===== src/rtl/wc_frame_ctrl.sv =====
// wc_frame_ctrl: parses the pad word stream into weight/tile loads, launches the
// WC_5_3 core with a completion timeout and serialises its three results to the pads.
module wc_frame_ctrl #(
    parameter int TIMEOUT = 64
) (
    input  logic        clk_i,
    input  logic        rst_i,
    input  logic [9:0]  d_i,
    input  logic        d_vld_i,
    output logic [29:0] core_g_o,
    output logic [49:0] core_d_o,
    output logic        core_start_o,
    input  logic        core_done_i,
    input  logic [29:0] core_y_i,
    output logic [9:0]  z_o,
    output logic        z_vld_o,
    output logic        busy_o,
    output logic        err_o
);
    localparam logic [2:0] IDLE   = 3'd0;
    localparam logic [2:0] LOAD_G = 3'd1;
    localparam logic [2:0] LOAD_D = 3'd2;
    localparam logic [2:0] START  = 3'd3;
    localparam logic [2:0] WAIT   = 3'd4;
    localparam logic [2:0] EMIT   = 3'd5;

    logic [2:0]  st_q, st_d, wcnt_q, wcnt_d;
    logic [9:0]  tcnt_q, tcnt_d, z_q, z_d;
    logic [29:0] g_q, g_d, res_q, res_d;
    logic [49:0] dt_q, dt_d;
    logic        wl_q, wl_d, start_q, zv_q, zv_d, busy_q, err_q, err_d;

    always_comb begin
        st_d   = st_q;
        wcnt_d = wcnt_q;
        tcnt_d = tcnt_q;
        wl_d   = wl_q;
        g_d    = g_q;
        dt_d   = dt_q;
        res_d  = res_q;
        err_d  = err_q;
        z_d    = '0;
        zv_d   = 1'b0;
        case (st_q)
            IDLE: if (d_vld_i) begin
                wcnt_d = '0;
                if (d_i[9:8] == 2'b01) begin
                    st_d = LOAD_G;
                    wl_d = 1'b0;
                end else if (d_i[9:8] == 2'b10) begin
                    st_d  = wl_q ? LOAD_D : IDLE;
                    err_d = err_q | ~wl_q;
                end
            end
            LOAD_G: if (d_vld_i) begin
                for (int i = 0; i < 3; i++)
                    if (wcnt_q == 3'(i)) g_d[i*10 +: 10] = d_i;
                wcnt_d = wcnt_q + 3'd1;
                if (wcnt_q == 3'd2) begin
                    wl_d = 1'b1;
                    st_d = IDLE;
                end
            end
            LOAD_D: if (d_vld_i) begin
                for (int i = 0; i < 5; i++)
                    if (wcnt_q == 3'(i)) dt_d[i*10 +: 10] = d_i;
                wcnt_d = wcnt_q + 3'd1;
                if (wcnt_q == 3'd4) st_d = START;
            end
            START: begin
                tcnt_d = '0;
                st_d   = WAIT;
            end
            WAIT: if (core_done_i) begin
                // y0 is launched straight from core_y so it appears the cycle EMIT starts
                res_d  = core_y_i;
                wcnt_d = '0;
                z_d    = core_y_i[9:0];
                zv_d   = 1'b1;
                st_d   = EMIT;
            end else if (tcnt_q == 10'(TIMEOUT - 1)) begin
                err_d = 1'b1;
                st_d  = IDLE;
            end else begin
                tcnt_d = tcnt_q + 10'd1;
            end
            EMIT: begin
                wcnt_d = wcnt_q + 3'd1;
                st_d   = (wcnt_q == 3'd2) ? IDLE : EMIT;
                zv_d   = wcnt_q != 3'd2;
                z_d    = (wcnt_q == 3'd2) ? 10'd0 : (wcnt_q == 3'd0) ? res_q[19:10] : res_q[29:20];
            end
            default: st_d = IDLE;
        endcase
        if (d_vld_i && (st_q == START || st_q == WAIT || st_q == EMIT)) err_d = 1'b1;
    end

    always_ff @(posedge clk_i or posedge rst_i) begin
        if (rst_i) begin
            st_q    <= IDLE;
            wcnt_q  <= '0;
            tcnt_q  <= '0;
            wl_q    <= 1'b0;
            g_q     <= '0;
            dt_q    <= '0;
            res_q   <= '0;
            start_q <= 1'b0;
            z_q     <= '0;
            zv_q    <= 1'b0;
            busy_q  <= 1'b0;
            err_q   <= 1'b0;
        end else begin
            st_q    <= st_d;
            wcnt_q  <= wcnt_d;
            tcnt_q  <= tcnt_d;
            wl_q    <= wl_d;
            g_q     <= g_d;
            dt_q    <= dt_d;
            res_q   <= res_d;
            start_q <= st_d == START;
            z_q     <= z_d;
            zv_q    <= zv_d;
            busy_q  <= st_d != IDLE;
            err_q   <= err_d;
        end
    end

    assign core_g_o     = g_q;
    assign core_d_o     = dt_q;
    assign core_start_o = start_q;
    assign z_o          = z_q;
    assign z_vld_o      = zv_q;
    assign busy_o       = busy_q;
    assign err_o        = err_q;
endmodule

===== config.mk =====
export PLATFORM = ihp-sg13g2
export DESIGN_NAME = wc_frame_ctrl
export DESIGN_NICKNAME = d
export VERILOG_FILES = /design/src/rtl/wc_frame_ctrl.sv
export SDC_FILE = /design/constraint.sdc
export NUM_CORES = 1
export LEC_CHECK = 0
export ABC_AREA = 1
export BUFFER_PORTS_ARGS = -buffer_cell sg13g2_buf_2
export CAP_MARGIN = 30
export CORE_AREA = 18 18 153 189
export CTS_BUF_LIST = sg13g2_buf_2
export DETAILED_ROUTE_END_ITERATION = 10
export DIE_AREA = 0 0 171 207
export HOLD_SLACK_MARGIN = 0.06
export PLACE_DENSITY = 0.69
export SETUP_SLACK_MARGIN = 0.15
export SLEW_MARGIN = 20
export SYNTH_ARGS = -nofsm -noshare
export SYNTH_HDL_FRONTEND = slang
export SYNTH_SLANG_ARGS = --single-unit

===== constraint.sdc =====
create_clock -name clk_i -period 2.9 [get_ports clk_i]
set_input_delay 0.145 -clock clk_i [delete_from_list [all_inputs] [get_ports clk_i]]
set_output_delay 0.145 -clock clk_i [all_outputs]
set_load 0.02 [all_outputs]

===== ihp-sg13g2_excerpts/config.mk =====
# From ihp-sg13g2/config.mk (excerpt)
# The design's config.mk overrides what is set with ?=.
export DONT_USE_CELLS += \
sg13g2_lgcp_1 \
sg13g2_sighold \
sg13g2_slgcp_1 \
sg13g2_dfrbp_2
export IO_PLACER_V ?= Metal2
export IO_PLACER_H ?= Metal3
export MIN_ROUTING_LAYER    ?= Metal2
export MAX_ROUTING_LAYER    ?= Metal5

===== ihp-sg13g2_excerpts/tech.lef =====
# From ihp-sg13g2/lef/sg13g2_tech.lef (excerpt)
LAYER Metal1
  TYPE ROUTING ;
  DIRECTION HORIZONTAL ;
  PITCH 0.42 ;
  WIDTH 0.16 ;
END Metal1
LAYER Metal2
  TYPE ROUTING ;
  DIRECTION VERTICAL ;
  PITCH 0.48 ;
  WIDTH 0.20 ;
END Metal2
LAYER Metal3
  TYPE ROUTING ;
  DIRECTION HORIZONTAL ;
  PITCH 0.42 ;
  WIDTH 0.20 ;
END Metal3
LAYER Metal4
  TYPE ROUTING ;
  DIRECTION VERTICAL ;
  PITCH 0.48 ;
  WIDTH 0.20 ;
END Metal4
LAYER Metal5
  TYPE ROUTING ;
  DIRECTION HORIZONTAL ;
  PITCH 0.42 ;
  WIDTH 0.20 ;
END Metal5
# From ihp-sg13g2/lef/sg13g2_stdcell.lef (excerpt)
SITE CoreSite
  CLASS CORE ;
  SIZE 0.48 BY 3.78 ;
END CoreSite

===== ihp-sg13g2_excerpts/setRC.tcl =====
# From ihp-sg13g2/setRC.tcl (excerpt)
# kohm/um and pF/um, for estimates until the routed wires are extracted.
set_layer_rc -layer Metal2 -resistance 2.53519E-03 -capacitance 1.69121E-04
set_layer_rc -layer Metal3 -resistance 1.54329E-03 -capacitance 1.82832E-04
set_layer_rc -layer Metal4 -resistance 6.31424E-04 -capacitance 1.66454E-04
set_layer_rc -layer Metal5 -resistance 6.84051E-04 -capacitance 8.57431E-05
set_wire_rc -signal -resistance 2.07259E-03 -capacitance 1.73072E-04
set_wire_rc -clock -resistance 2.48603E-03 -capacitance 1.44812E-04

===== ihp-sg13g2_excerpts/cells.lib =====
/* Excerpt of the cell library that the flow read, with its values unchanged. Cells: for some kinds
   of gate, the type with the most instances after synthesis of run 1. Some cells of the worst setup
   path after synthesis of run 1 are included. Delay tables are given for some arcs of that path.
   Further tables are examples, with their first few index points only. Everything else is left out.
   */
/* ihp-sg13g2/lib/sg13g2_stdcell_typ_1p20V_25C.lib */
library (sg13g2_stdcell_typ_1p20V_25C) {
  delay_model : table_lookup;
  capacitive_load_unit (1,pf);
  leakage_power_unit : "1pW";
  time_unit : "1ns";
  voltage_unit : "1V";
  nom_temperature : 25;
  nom_voltage : 1.2;
  operating_conditions (sg13g2_stdcell_typ_1p20V_25C) {
    process : 1;
    temperature : 25;
    voltage : 1.2;
  }
  lu_table_template (TIMING_DELAY_7x7ds1) {
    variable_1 : input_net_transition;
    variable_2 : total_output_net_capacitance;
  }
  power_lut_template (passive_POWER_7x1ds1) {
    variable_1 : input_transition_time;
  }
  cell (sg13g2_a21oi_1) {
    area : 9.072;
    cell_leakage_power : 114.477;
    pin (Y) {
      direction : "output";
      function : "!((A1*A2)+B1)";
    }
    pin (A1) {
      direction : "input";
      capacitance : 0.00301392;
    }
    pin (A2) {
      direction : "input";
      capacitance : 0.00304949;
    }
    pin (B1) {
      direction : "input";
      capacitance : 0.00287829;
    }
  }
  cell (sg13g2_a21oi_2) {
    area : 14.5152;
    pin (Y) {
      direction : "output";
      function : "!((A1*A2)+B1)";
      timing () {
        related_pin : "A1";
        timing_sense : negative_unate;
        timing_type : combinational;
        cell_rise (TIMING_DELAY_7x7ds1) {
          index_1 ("0.0186, 0.0966, 0.174, 0.3294, 0.6408, 1.263, 2.5074");
          index_2 ("0.001, 0.0468, 0.078, 0.1296, 0.216, 0.36, 0.6");
          values ( \
            "0.0426892, 0.17852, 0.269002, 0.418546, 0.668609, 1.08553, 1.78121", \
            "0.0672979, 0.210893, 0.301835, 0.45173, 0.702437, 1.11971, 1.81559", \
            "0.0802396, 0.238021, 0.330107, 0.480263, 0.7311, 1.14825, 1.84389", \
            "0.0951889, 0.285704, 0.384, 0.537452, 0.789222, 1.20678, 1.90207", \
            "0.110399, 0.361723, 0.476112, 0.64425, 0.905577, 1.32634, 2.02224", \
            "0.124845, 0.46811, 0.612654, 0.813549, 1.10723, 1.55231, 2.25791", \
            "0.1438, 0.608124, 0.804323, 1.06648, 1.4228, 1.93615, 2.69882" \
          );
        }
      }
    }
    pin (A1) {
      direction : "input";
      capacitance : 0.00581304;
    }
    pin (A2) {
      direction : "input";
      capacitance : 0.00608028;
    }
    pin (B1) {
      direction : "input";
      capacitance : 0.00564011;
    }
  }
  cell (sg13g2_dfrbpq_1) {
    area : 48.9888;
    cell_leakage_power : 510.516;
    pin (Q) {
      direction : "output";
      function : "IQ";
    }
    pin (CLK) {
      direction : "input";
      capacitance : 0.00276968;
      internal_power () {
        rise_power (passive_POWER_7x1ds1) {
          index_1 ("0.0186, 0.0966");
          values ( \
            "0.0110468, 0.0106605" \
          );
        }
      }
    }
    pin (D) {
      direction : "input";
      capacitance : 0.00141962;
    }
    pin (RESET_B) {
      direction : "input";
      capacitance : 0.00508666;
    }
    ff (IQ,IQN) {
      clear : "RESET_B'";
      clocked_on : "CLK";
      next_state : "D";
    }
  }
  cell (sg13g2_nand2_1) {
    area : 7.2576;
    cell_leakage_power : 81.2456;
    pin (Y) {
      direction : "output";
      function : "!(A*B)";
    }
    pin (A) {
      direction : "input";
      capacitance : 0.00288593;
    }
    pin (B) {
      direction : "input";
      capacitance : 0.00297812;
    }
  }
  cell (sg13g2_nand2_2) {
    area : 10.8864;
    pin (Y) {
      direction : "output";
      function : "!(A*B)";
      timing () {
        related_pin : "B";
        timing_sense : negative_unate;
        timing_type : combinational;
        cell_fall (TIMING_DELAY_7x7ds1) {
          index_1 ("0.0186, 0.0966, 0.174, 0.3294, 0.6408, 1.263, 2.5074");
          index_2 ("0.001, 0.0468, 0.078, 0.1296, 0.216, 0.36, 0.6");
          values ( \
            "0.0335398, 0.133185, 0.199677, 0.309473, 0.493418, 0.799786, 1.31017", \
            "0.0573555, 0.170153, 0.237361, 0.347459, 0.53152, 0.838136, 1.34871", \
            "0.0707263, 0.201703, 0.271956, 0.383336, 0.567648, 0.874229, 1.38559", \
            "0.0874377, 0.253501, 0.332187, 0.450887, 0.638709, 0.946017, 1.45676", \
            "0.109149, 0.33448, 0.431088, 0.567201, 0.771483, 1.08904, 1.60204", \
            "0.141235, 0.454795, 0.580609, 0.752435, 0.993675, 1.34648, 1.8855", \
            "0.190172, 0.620193, 0.797667, 1.02807, 1.33693, 1.76615, 2.37824" \
          );
        }
      }
    }
    pin (A) {
      direction : "input";
      capacitance : 0.00559162;
    }
    pin (B) {
      direction : "input";
      capacitance : 0.00571313;
    }
  }
  cell (sg13g2_nor2_1) {
    area : 7.2576;
    cell_leakage_power : 82.9235;
    pin (Y) {
      direction : "output";
      function : "!(A+B)";
    }
    pin (A) {
      direction : "input";
      capacitance : 0.00304068;
    }
    pin (B) {
      direction : "input";
      capacitance : 0.00291906;
    }
  }
  cell (sg13g2_nor2_2) {
    area : 10.8864;
    pin (Y) {
      direction : "output";
      function : "!(A+B)";
      timing () {
        related_pin : "A";
        timing_sense : negative_unate;
        timing_type : combinational;
        cell_rise (TIMING_DELAY_7x7ds1) {
          index_1 ("0.0186, 0.0966, 0.174, 0.3294, 0.6408, 1.263, 2.5074");
          index_2 ("0.001, 0.0234, 0.039, 0.0648, 0.108, 0.18, 0.3");
          values ( \
            "0.0393946, 0.106203, 0.15156, 0.226241, 0.351065, 0.55913, 0.905332", \
            "0.0627281, 0.136898, 0.183051, 0.258155, 0.383367, 0.591488, 0.938075", \
            "0.0745904, 0.16073, 0.209575, 0.286174, 0.411712, 0.620061, 0.966714", \
            "0.0886413, 0.198483, 0.254663, 0.338018, 0.468399, 0.678387, 1.02547", \
            "0.103554, 0.253653, 0.325128, 0.424193, 0.570256, 0.792368, 1.14477", \
            "0.12346, 0.326083, 0.422011, 0.551189, 0.728166, 0.984079, 1.36435", \
            "0.151259, 0.4223, 0.551574, 0.725507, 0.961217, 1.27751, 1.72753" \
          );
        }
      }
    }
    pin (A) {
      direction : "input";
      capacitance : 0.00580332;
    }
    pin (B) {
      direction : "input";
      capacitance : 0.00560432;
    }
  }
  cell (sg13g2_o21ai_1) {
    area : 9.072;
    cell_leakage_power : 126.64;
    pin (Y) {
      direction : "output";
      function : "!((A1+A2)*B1)";
    }
    pin (A1) {
      direction : "input";
      capacitance : 0.00337155;
    }
    pin (A2) {
      direction : "input";
      capacitance : 0.0033406;
    }
    pin (B1) {
      direction : "input";
      capacitance : 0.00320963;
    }
  }
}

# Word-level counts from Yosys, hierarchy flattened
# Index checks and enable logic that the tools add are counted.
[op_classes]
n_eq_ne = 27
mux = 37
bitwise_logic = 2
reduce_logical = 24
add_sub_neg = 2
[ops]
columns = ["operator", "n"]
rows = [
  ["$mux W10", 5],
  ["$pmux W10 S2", 2],
  ["$mux W3", 13],
  ["$reduce_and A3 Y1", 9],
  ["$pmux W3 S6", 1],
  ["$eq A3 B2 Y1 const B", 5],
  ["$ne A2 B2 Y1 const B", 7],
  ["$pmux W3 S4", 1],
  ["$mux W1", 11],
  ["$add A10 B1 Y10 const B", 1],
  ["$eq A10 B6 Y1 const B", 1],
  ["$eq A3 B3 Y1 const B", 3],
  ["$ne A3 B2 Y1 const B", 3],
  ["$ne A3 B3 Y1 const B", 3],
  ["$eq A3 B1 Y1 const B", 2],
  ["$logic_not A3 Y1", 2],
  ["$pmux W1 S2", 3],
  ["$reduce_and A6 Y1", 1],
  ["$reduce_bool A3 Y1", 2],
  ["$reduce_and A5 Y1", 1],
  ["$reduce_and A4 Y1", 1],
  ["$reduce_bool A2 Y1", 2],
  ["$reduce_bool A4 Y1", 1],
  ["$add A3 B1 Y3 const B", 1],
  ["other kinds (10)", 11],
]
[word_totals]
register_bits = 141
input_bits = 44

# Logic depth before layout (Yosys ltp)
# Gate-level depths: netlist of run 1.
[depth]
word_depth = 7
mapped_depth = 11
depth_no_buf = 9

# Worst setup path before layout of run 1
# OpenSTA, ideal clock, no wires.
[synth_path]
path_type = "flip-flop to flip-flop"
start = "reg st_q[0]"
end = "reg tcnt_q[6]"
stages_incl_launch_ff = 10
t_required_ps = 2772
synth_period_minus_slack_ps = 1111
n_path_buf = 2
arrival_time_ps = 983
slack_ps = 1789
cell_sequence = "dfrbpq_1 > buf_16 > nor2_2 > inv_4 > nor2_2 > nand2_2 > a21oi_2 > inv_4 > buf_8 > o21ai_1"
[synth_via]
elab_chain_len = 3
elab_cells_between_ends = 7
[synth_rtl]
columns = ["element", "line_no", "rtl"]
rows = [
  ["start: declaration", "27", "logic [2:0] st_q, st_d, wcnt_q, wcnt_d;"],
  ["start signal: assignment", "113", "st_q <= st_d;"],
  ["$eq A3 B3 Y1 / $eq A3 B2 Y1 (equally long branches)", "44", "case (st_q)"],
  ["$ne A2 B2 Y1 (no line) / $reduce_bool A2 Y1 (equally long branches)", "n/a", ""],
  ["$reduce_and A3 Y1 (no line)", "n/a", ""],
  ["end signal: assignment", "115", "tcnt_q <= tcnt_d;"],
  ["end: declaration", "28", "logic [9:0] tcnt_q, tcnt_d, z_q, z_d;"],
]
# Several ways; a longest one is shown, not always the timed one.
# A chain may end at the register's enable or synchronous reset.

# Worst setup path after layout of run 1
[layout_path]
start = "reg st_q[0]"
end = "reg dt_q[41], in the netlist core_d_o[41]"
[layout_via]
elab_chain_len = 2
[layout_rtl]
columns = ["element", "line_no", "rtl"]
rows = [
  ["$eq A3 B2 Y1", "44", ""],
  ["$reduce_and A3 Y1 (no line)", "n/a", ""],
  ["end signal: assignment", "118", "dt_q <= dt_d;"],
  ["end: declaration", "30", "logic [49:0] dt_q, dt_d;"],
]
# No other way between the ends.

# The excerpt's cells in the synthesized netlist of run 1
[synth_cells_by_type]
columns = ["lib_cell", "n", "total_area_um2"]
rows = [
  ["dfrbpq_1", 131, 6417.5],
  ["nand2_1", 81, 587.9],
  ["nor2_1", 74, 537.1],
  ["a21oi_1", 71, 644.1],
  ["o21ai_1", 65, 589.7],
  ["nand2_2", 2, 21.8],
  ["nor2_2", 2, 21.8],
  ["a21oi_2", 1, 14.5],
  ["types not in the excerpt (19)", 136, 1186.6],
  ["all cells", 563, 10020.9],
]

# Cell delays on the worst setup path before layout of run 1
# OpenSTA, ideal clock, no wires.
[synth_launch]
path_type = "flip-flop to flip-flop"
launch_clock_arrival_ns = 0.0000
[synth_path_arcs]
columns = ["lib_cell", "pins", "edges", "in_slew_ns", "load_cap_pF", "arc_delay_ns"]
rows = [
  ["dfrbpq_1", "CLK -> Q", "rise -> fall", 0.0000, 0.0168, 0.1839],
  ["buf_16", "A -> X", "fall -> fall", 0.0597, 0.0259, 0.0871],
  ["nor2_2", "A -> Y", "fall -> rise", 0.0222, 0.0114, 0.0717],
  ["inv_4", "A -> Y", "rise -> fall", 0.0710, 0.0202, 0.0426],
  ["nor2_2", "B -> Y", "fall -> rise", 0.0303, 0.0334, 0.1338],
  ["nand2_2", "B -> Y", "rise -> fall", 0.1540, 0.0116, 0.0964],
  ["a21oi_2", "A1 -> Y", "fall -> rise", 0.0607, 0.0327, 0.1529],
  ["inv_4", "A -> Y", "rise -> fall", 0.1603, 0.0170, 0.0570],
  ["buf_8", "A -> X", "fall -> fall", 0.0412, 0.0306, 0.0843],
  ["o21ai_1", "A1 -> Y", "fall -> rise", 0.0277, 0.0014, 0.0730],
]
[synth_capture]
arrival_time_ns = 0.9827
t_required_ns = 2.7721
slack_ns = 1.7894

==> summary.md, run 1 <==
| Metric | Value |
|---|---|
| Hold Buf Count CTS | `34` |
| Crit path DAT | `1860 ps` |
| First-pass GRT wire length | `32.66 mm` |
| GR Overflow Total | `0` |
| Largest net degree at the start of global routing | `17` |
| PwrDens | `442.5 nW/µm²` |
| FF+latch area | `6418 µm²` |
| Routed via count | `4659` |
| CTS tree | `built` |
| Metal4 routed WL | `580 µm` |
| Worst vdd ir | `0.009134 V` |
| Mapped Nets | `607` |
| CTS Root Cell | `buf_2` |
| TritonCTS Buffers | `49` |
| Routed Antenna Nets | `0` |
| Failing checks | `fanout limit` |
| Tap cells | `0` |
| Share of layout cells above drive strength 1 | `24.48%` |
| Initial drt markers | `236` |
| Initial core utilization | `43.83%` |
| Chip height | `207 µm` |
| Hold Crit Class | `in -> reg` |
| Max-slew violations | `0` |
| Die width | `171 µm` |
| I/O Buffers | `137` |
| Place WS | `1349 ps` |
| CTS Buffer Depth | `3` |
| Post-CTS setup buffers | `0` |
| Peak Freq | `632.9 MHz` |
| P&R area growth vs syn | `23.57%` |
| Die area | `35400 µm²` |
| Tmin final | `1580 ps` |
| Number of synthesized register bits | `131` |
| Cell Rows | `45` |
| Period utilization | `54.48%` |
| Residual DRC | `0` |
| Tot Pwr | `0.005480 W` |
| Final WS setup | `1320 ps` |
| Least-Margin Pin Slew | `352.7 ps` |
| CP Launch Type | `register` |
| Initial antenna violation count | `0` |
| DP HPWL | `15.95 mm` |
| Metal2 WL | `11.39 mm` |
| ANT cells | `0` |
| Vias in the first global route | `4792` |
| Gpl congestion | `0.5304` |
| Most common cell after layout, fill and taps aside | `buf_2` |
| Leak Pwr | `732.7 nW` |
| Worst Setup End Kind | `register` |
| Final setup vio count | `0` |
| Fillers | `1246` |
| Syn avg cell area | `17.80 µm²` |
| Inst Count DP | `724` |
| Total GRT Usage | `8.102%` |
| Crit path max fanout | `8` |
| Post-Layout Cell Count | `813` |
| Post-Syn Instances | `563` |
| Initial DRT Pass Iterations | `4` |
| Max-Cap Viols | `0` |
| Maximum level of the CTS H-tree | `5` |
| Setup TNS | `0 ps` |
| WL/cell | `26.35 µm` |
| Max-fanout violation count | `1` |
| RSZ-0062 raised after global routing | `no` |
| Synthesized area | `10020 µm²` |
| Yosys Warn Count | `1` |
| IO Count | `138` |
| Combined area of the multi-input logic cells | `2927 µm²` |
| Yosys cell types | `27` |
| CORE AREA | `22860 µm²` |
| Skew final | `13.19 ps` |
| CP required | `3180 ps` |
| Worst skew pair latency | `420 ps` |
| DRT Wirelength | `21.42 mm` |
| Status | `finished with violations` |
| Seq/Total Area, Yosys | `64.04%` |
| NumNets Final | `856` |
| Clk slew on worst S/H paths | `50 ps` |
| Commonest non-fill, non-tap cells in the layout | `buf_2 (187), dfrbpq_1 (131), nand2_1 (81)` |
| Relative slew margins | `85.93%` |
| Via/cell ratio | `5.731` |
| DR WL Metal3 | `9.457 mm` |
| PostCTS Resize Cnt | `0` |
| Clock Sinks | `131` |
| Final hold vios | `0` |
| Setup CP Type | `reg -> reg` |
synthesized netlist by cell type:
cell type  instances  area share, %
buf_2             19            1.7
buf_1              5           0.36
inv_4              2           0.22
nor3_2             2           0.33
nand2_1           81            5.9
buf_8              3           0.71
nand3b_1           2           0.25
a21oi_1           71            6.4
nor2_1            74            5.4
nand4_1            1           0.11
nor2b_1            1          0.091
nor4_2             1           0.22
buf_16             1           0.45
mux2_1             5           0.91
nand2b_1           6           0.54
xor2_1             1           0.14
o21ai_1           65            5.9
inv_2              2           0.14
nand2_2            2           0.22
xnor2_1            1           0.14
and2_1             1          0.091
nor2_2             2           0.22
inv_1             58            3.2
nand3_1           17            1.5
nor3_1             8           0.72
a21oi_2            1           0.14
dfrbpq_1         131             64
report_power, final:
| group | switching [W] | internal (W) |
|---|---|---|
| combinational | 0.000807 | 0.000503 |
| sequential | 0.000195 | 0.00320 |
| clock | 0.000440 | 0.000334 |
| total | 0.00144 | 0.00404 |
path summary, 6_finish.rpt:
| check | endpoint | cells after the start | slack (ps) | startpoint |
|---|---|---|---|---|
| min in group asynchronous | core_g_o[17]$_DFFE_PP0P_ | 3 | 420 | rst_i |
| worst max register to register | core_d_o[41]$_DFFE_PP0P_ | 7 | 1320 | st_q[0]$_DFF_PP0_ |
| worst min-delay path | core_g_o[23]$_DFFE_PP0P_ | 3 | 90 | d_i[3] |
| worst max-delay path | core_d_o[41]$_DFFE_PP0P_ | 7 | 1320 | st_q[0]$_DFF_PP0_ |
| worst min register to register | err_o$_DFFE_PP0P_ | 1 | 290 | err_o$_DFFE_PP0P_ |
| max in group asynchronous | core_d_o[33]$_DFFE_PP0P_ | 7 | 1450 | rst_i |
stage by stage:
stage / util [%] / hold WS [ps] / instance area [µm²]
5_1_grt: 54.17 / 60.52 / 12380
3_5_place_dp: 49.51 / 274.8 / 11320
4_1_cts: 53.95 / 68.48 / 12330
2_1_floorplan: - / 255.3 / 10020
6_report: 54.17 / 90.12 / 12380
3_3_place_gp: 49.51 / 274.8 / 11320
worst max-delay path, cell delays in order (launching register included):
cell,delay (ps)
dfrbpq_1,250
nand2b_1,150
nor3_1,310
and2_1,260
buf_1,180
buf_1,180
nor2_1,70
a21oi_1,60
cells by family after synthesis:
family	after synthesis	synth area share [%]
xor gates and xnor gates	2	0.2897
AOI/OAI and AO/OA	137	12.46
buffers and inverters	90	6.754
and+or+nand+nor	198	15.55
muxes	5	0.9053
DFF	131	64.04
area by class of cell:
cell class / count / area share [%]
Clock buffer: 49 / 3.590
Clock inverter: 3 / 0.1319
Inverter: 62 / 2.842
Multi-Input combinational cell: 342 / 23.63
Sequential cell: 131 / 51.82
Timing Repair Buffer: 226 / 17.98
sequential cells by signal, summed over array words and instances, names as in the netlist, 3 cells and up:
register,count
core_g_o,30
st_q,3
res_q,20
core_d_o,50
z_o,10
wcnt_q,3
tcnt_q,10
routing by layer:
layer	part of all wire (%)	vias up	GRT usage (%)
Metal5	0	-	0
Metal4	2.7	0	0.2176
Metal3	44	88	12.30
Metal2	53	2141	20.82
Metal1	-	2430	-
No activity file was read; power rests on OpenSTA's default activity.
==> run 2: changes to the inputs <==
Clock period 2.9 ns to 1.5 ns, I/O delays scaled along.
==> summary.md, run 2 (synthesis results as in run 1) <==
| Metric | Value |
|---|---|
| Clk slew on worst S/H paths | `50 ps (about the same)` |
| Vias in the first global route | `4722 (-1.5%)` |
| Place WS | `78.54 ps (-1271 ps)` |
| Via/cell ratio | `5.681 (-0.86%)` |
| Max-fanout violation count | `1 (unchanged)` |
| Metal4 routed WL | `860 µm (+48%)` |
| Initial drt markers | `186 (-21%)` |
| Max-Cap Viols | `0 (unchanged)` |
| P&R area growth vs syn | `26.38%` |
| Relative slew margins | `88.94% (+3.0 points)` |
| Max-slew violations | `0 (unchanged)` |
| Routed Antenna Nets | `0 (unchanged)` |
| I/O Buffers | `137 (unchanged)` |
| Die width | `171 µm (unchanged)` |
| Tap cells | `0 (unchanged)` |
| Worst vdd ir | `0.009573 V (+4.8%)` |
| CORE AREA | `22860 µm² (unchanged)` |
| Setup CP Type | `reg -> reg` |
| Final setup vio count | `0 (unchanged)` |
| Status | `finished with violations` |
| DP HPWL | `15.98 mm (+0.16%)` |
| Worst skew pair latency | `420 ps (about the same)` |
| GR Overflow Total | `0 (unchanged)` |
| Final hold vios | `0 (unchanged)` |
| Most common cell after layout, fill and taps aside | `buf_2` |
| Largest net degree at the start of global routing | `17 (unchanged)` |
| Initial DRT Pass Iterations | `4 (unchanged)` |
| Gpl congestion | `0.5476 (+3.2%)` |
| First-pass GRT wire length | `33.34 mm (+2.1%)` |
| Top layer in use | `Metal4` |
| Commonest non-fill, non-tap cells in the layout | `buf_2 (190), dfrbpq_1 (131), nand2_1 (79)` |
| DRT Wirelength | `21.97 mm (+2.5%)` |
| Share of layout cells above drive strength 1 | `25.99% (+1.5 points)` |
| PwrDens | `844.1 nW/µm² (+91%)` |
| CP Launch Type | `register` |
| CP required | `1790 ps (-1390 ps)` |
| Tmin final | `1284 ps (-296.2 ps)` |
| Crit path DAT | `1580 ps (-280 ps)` |
| NumNets Final | `874 (+2.1%)` |
| Die area | `35400 µm² (unchanged)` |
| Cell Rows | `45 (unchanged)` |
| CTS Buffer Depth | `3 (unchanged)` |
| Failing checks | `fanout limit` |
| Hold Crit Class | `in -> reg` |
| Routed via count | `4721 (+1.3%)` |
| RSZ-0062 raised after global routing | `yes` |
| Setup TNS | `0 ps (unchanged)` |
| Peak Freq | `779.0 MHz (+23%)` |
| Largest register FFs | `50 (unchanged)` |
| Leak Pwr | `717.0 nW (-2.2%)` |
| Crit path max fanout | `5 (-3)` |
| IO Count | `138 (unchanged)` |
| Total GRT Usage | `8.316% (+0.21 points)` |
| Skew final | `19.23 ps (+6.040 ps)` |
| Maximum level of the CTS H-tree | `5 (unchanged)` |
| Worst Setup End Kind | `register` |
| Initial core utilization | `43.83% (unchanged)` |
| Least-Margin Pin Slew | `277.3 ps (-75.41 ps)` |
| Clock Sinks | `131 (unchanged)` |
| Metal2 WL | `11.40 mm (+0.11%)` |
| Final WS setup | `216.2 ps (-1104 ps)` |
| ANT cells | `0 (unchanged)` |
| CTS tree | `built` |
| Initial antenna violation count | `0 (unchanged)` |
| Chip height | `207 µm (unchanged)` |
| TritonCTS Buffers | `49 (unchanged)` |
| Fillers | `1241 (-0.40%)` |
| CTS Root Cell | `buf_2` |
| Residual DRC | `0 (unchanged)` |
| DR WL Metal3 | `9.711 mm (+2.7%)` |
| WL/cell | `26.44 µm (+0.32%)` |
| Period utilization | `85.58% (+31 points)` |
-- run 2: cell types whose count changed in the layout (fill, tap and decap cells not counted), moves of 3 or more --
| cell | change |
|---|---|
| buf_1 | +3 |
| buf_2 | +3 |
| buf_4 | +4 |
| dlygate4sd3_1 | +7 |
| nor2_1 | -3 |
| nor2_2 | +3 |
-- run 2: layer usage --
layer	up-vias	track usage [%]
Metal4	0	0
Metal5	-	0
Metal2	2161	21.28
Metal1	2461	-
Metal3	99	12.87
-- run 2: final cells by class --
| cell class | instances | area [µm²] | share of cell area [%] |
|---|---|---|---|
| clock buffers | 49 | 444.5 | 3.510 |
| clock inverters | 3 | 16.33 | 0.1289 |
| inverters | 62 | 357.4 | 2.822 |
| multi-input cells | 342 | 2957 | 23.35 |
| flip-flops and latches | 131 | 6418 | 50.67 |
| repair buffers | 244 | 2471 | 19.51 |
-- run 2: repair_timing --
| item | in CTS | in global routing |
|---|---|---|
| endpoints found under the hold margin | 103 | 0 |
| endpoints found under the setup margin | 41 | 35 |
| hold buffers | 44 | 0 |
| setup buffers | 0 | 0 |
| gates resized for setup | 1 | 9 |
-- run 2: through the flow --
stage	hold slack (ps)	total power [W]	util [%]	cell area, µm²	std cells
finish	91.63	0.01069	55.40	12660	831
global route	66.75	0.01122	55.40	12660	831
global placement	253.1	0.009065	50.09	11450	735
detailed placement	253.2	0.009157	50.09	11450	735
floorplan	185.3	0.008144	-	10030	563
CTS	67.93	0.01070	55.28	12640	831
-- run 2: worst max-delay path: stages, from the launching register on --
cell and delay [ps]:
dfrbpq_1 230, nand3_1 130, buf_1 130, nor3_1 180, nand3_1 210, nor2_1 120
nand3b_1 100, nand2_1 60
-- run 2: final timing paths --
| kind | start | to | slack (ps) | depth (start not counted) |
|---|---|---|---|---|
| min in group asynchronous | rst_i | core_d_o[5]$_DFFE_PP0P_ | 370 | 4 |
| max reg2reg | tcnt_q[0]$_DFFE_PP0P_ | tcnt_q[8]$_DFFE_PP0P_ | 220 | 7 |
| min reg2reg | tcnt_q[9]$_DFFE_PP0P_ | tcnt_q[9]$_DFFE_PP0P_ | 290 | 2 |
| min | d_i[9] | wl_q$_DFFE_PP0P_ | 90 | 6 |
| max in group asynchronous | rst_i | core_d_o[8]$_DFFE_PP0P_ | 660 | 5 |
| max | tcnt_q[0]$_DFFE_PP0P_ | tcnt_q[8]$_DFFE_PP0P_ | 220 | 7 |
-- run 2: where the power goes --
group,switching (W),total (W),internal [W]
sequential,0.000386,0.00657,0.00619
combinational,0.00159,0.00260,0.00101
clock,0.000865,0.00151,0.000646
total,0.00285,0.0107,0.00784
==> run 3: changes to the inputs <==
Settings changed: CORE_AREA 18 18 153 189 to 18 18 125 234, CTS_BUF_LIST sg13g2_buf_2 to not set, DIE_AREA 0 0 171 207 to 0 0 143 252.
==> summary.md, run 3 (synthesis results as in run 1) <==
| Metric | Value |
|---|---|
| CP required | `1730 ps (-60 ps)` |
| CP Launch Type | `register` |
| TritonCTS Buffers | `49 (unchanged)` |
| Worst R2R Start | `st_q[0]$_DFF_PP0_` |
| Commonest non-fill, non-tap cells in the layout | `buf_2 (142), dfrbpq_1 (131), nand2_1 (80)` |
| Worst Setup End Kind | `register` |
| Setup TNS | `0 ps (unchanged)` |
| Crit path max fanout | `8 (+3)` |
| Residual DRC | `0 (unchanged)` |
| Chip height | `252 µm (+22%)` |
| CTS Buffer Depth | `3 (unchanged)` |
| Max-slew violations | `0 (unchanged)` |
| Worst skew pair latency | `360 ps (-60 ps)` |
| Die width | `143 µm (-16%)` |
| Fin area | `13620 µm² (+7.6%)` |
| Clock Sinks | `131 (unchanged)` |
| Status | `finished with violations` |
| CP max stage cell | `dfrbpq_1` |
| Failing checks | `fanout limit` |
| Leak Pwr | `675.6 nW (-5.8%)` |
| Initial drt markers | `219 (+18%)` |
| Metal4 routed WL | `1.138 mm (+32%)` |
| Max-fanout violation count | `1 (unchanged)` |
| Period utilization | `84.50% (-1.1 points)` |
| Metal2 WL | `12.01 mm (+5.3%)` |
| CP peak stage delay | `240 ps (about the same)` |
| Place WS | `89.00 ps (+10.46 ps)` |
| Gpl congestion | `0.5236 (-4.4%)` |
| Initial antenna violation count | `0 (unchanged)` |
| Initial core utilization | `44.43% (+0.59 points)` |
| NumNets Final | `875 (+0.11%)` |
| First-pass GRT wire length | `33.92 mm (+1.7%)` |
| Largest net degree at the start of global routing | `17 (unchanged)` |
| Final setup vio count | `0 (unchanged)` |
| Setup CP Type | `reg -> reg` |
| Tot Pwr | `0.01370 W (+28%)` |
| WL/cell | `27.37 µm (+3.5%)` |
| Routed via count | `4819 (+2.1%)` |
| Relative slew margins | `88.69% (-0.25 points)` |
| DP HPWL | `17.04 mm (+6.7%)` |
| Worst vdd ir | `0.01961 V (+100%)` |
| Total GRT Usage | `8.476% (+0.16 points)` |
| Die area | `36040 µm² (+1.8%)` |
| P&R area growth vs syn | `35.94%` |
| Max-Cap Viols | `0 (unchanged)` |
| Min-delay src | `d_i[1]` |
| Cell Rows | `56 (+24%)` |
| Tap cells | `0 (unchanged)` |
| Ordered list of cells on the worst path | `nand2b_1 -> nor3_2 -> nand2_1 -> buf_1 -> buf_2 -> nand2_1 -> o21ai_1` |
| Largest register FFs | `50 (unchanged)` |
| Hold Crit Class | `in -> reg` |
| Least-Margin Pin Slew | `283.6 ps (+6.287 ps)` |
| Routed Antenna Nets | `0 (unchanged)` |
| DRT Wirelength | `22.78 mm (+3.7%)` |
| CP most frequent cell | `nand2_1` |
| Post-DP Area | `11470 µm² (+0.16%)` |
| Maximum level of the CTS H-tree | `5 (unchanged)` |
| Skew final | `8.497 ps (-10.73 ps)` |
| CTS Root Cell | `buf_8` |
| ANT cells | `0 (unchanged)` |
| Final WS setup | `232.5 ps (+16.27 ps)` |
| DR WL Metal3 | `9.600 mm (-1.1%)` |
| Most common cell after layout, fill and taps aside | `buf_2` |
| Crit path from | `st_q[0]$_DFF_PP0_` |
| CORE AREA | `22560 µm² (-1.3%)` |
| Via/cell ratio | `5.792 (+2.0%)` |
| IO Count | `138 (unchanged)` |
| RSZ-0062 raised after global routing | `yes` |
| Vias in the first global route | `4737 (+0.32%)` |
| Crit path DAT | `1500 ps (-80 ps)` |
| Tmin final | `1267 ps (-16.27 ps)` |
| Final hold vios | `0 (unchanged)` |
| Initial DRT Pass Iterations | `4 (unchanged)` |
| GR Overflow Total | `0 (unchanged)` |
| Peak Freq | `789.0 MHz (+1.3%)` |
| PwrDens | `1006 nW/µm² (+19%)` |
| Share of layout cells above drive strength 1 | `25.48% (-0.51 points)` |
| I/O Buffers | `137 (unchanged)` |
| Clk slew on worst S/H paths | `20 ps (-30 ps)` |
| CTS tree | `built` |
==> run 3: cell types whose count changed in the layout (fill, tap and decap cells not counted), moves of 4 or more <==
cell           previous run  this run
dlygate4sd3_1            44        35
buf_1                    54        67
buf_4                     4         0
buf_16                    0        16
buf_2                   190       142
buf_8                     1        34
==> run 3: per-stage QoR <==
stage	std cells	utilization, %	hold WS (ps)
6_report	832	60.39	66.49
5_1_grt	832	60.39	66.27
4_1_cts	828	60.15	61.77
3_5_place_dp	741	50.84	251.2
3_3_place_gp	741	50.84	253.5
2_1_floorplan	563	-	185.3
==> run 3: critical path: cells and delay by family (launching register included) <==
family / cells / cell delay [ps]
AOI/OAI and AO/OA: 1 / 60
buffers and inverters: 2 / 310
DFF: 1 / 240
and+or+nand+nor: 4 / 530
==> run 3: per-layer routing <==
layer	vias up	GRT usage, %	share of wire, %
Metal1	2478	-	-
Metal2	2180	22.13	53
Metal3	156	12.29	42
Metal4	5	0.3433	5.0
Metal5	-	0	0.13
==> run 3: power by group <==
group,internal (W),switching [W]
combinational,0.00101,0.00164
sequential,0.00622,0.000379
clock,0.00316,0.00128
total,0.0104,0.00330
==> run 3: area by class of cell <==
type | count | area [µm²]
fillers | 1119 | 8934
clock inverters | 3 | 16.33
multi-input cells | 342 | 2957
flip-flops and latches | 131 | 6418
inverters | 62 | 357.4
repair buffers | 245 | 2370
clock buffers | 49 | 1504
==> run 3: final timing paths <==
kind                                             to  slack, ps  cells after the start
min in group asynchronous  core_d_o[21]$_DFFE_PP0P_        140                      3
hold / removal             core_g_o[21]$_DFFE_PP0P_         70                      3
hold reg to reg                   err_o$_DFFE_PP0P_        280                      1
setup / recovery            core_d_o[2]$_DFFE_PP0P_        230                      7
setup reg to reg            core_d_o[2]$_DFFE_PP0P_        230                      7
max in group asynchronous     res_q[17]$_DFFE_PP0P_       1040                      4
==> run 3: what timing repair did <==
item,in CTS,in global routing
hold buffers,35,0
pin swaps,0,5
hold endpoints to repair,42,0
setup buffers,0,4
gates resized for setup,1,7
setup endpoints to repair,32,25
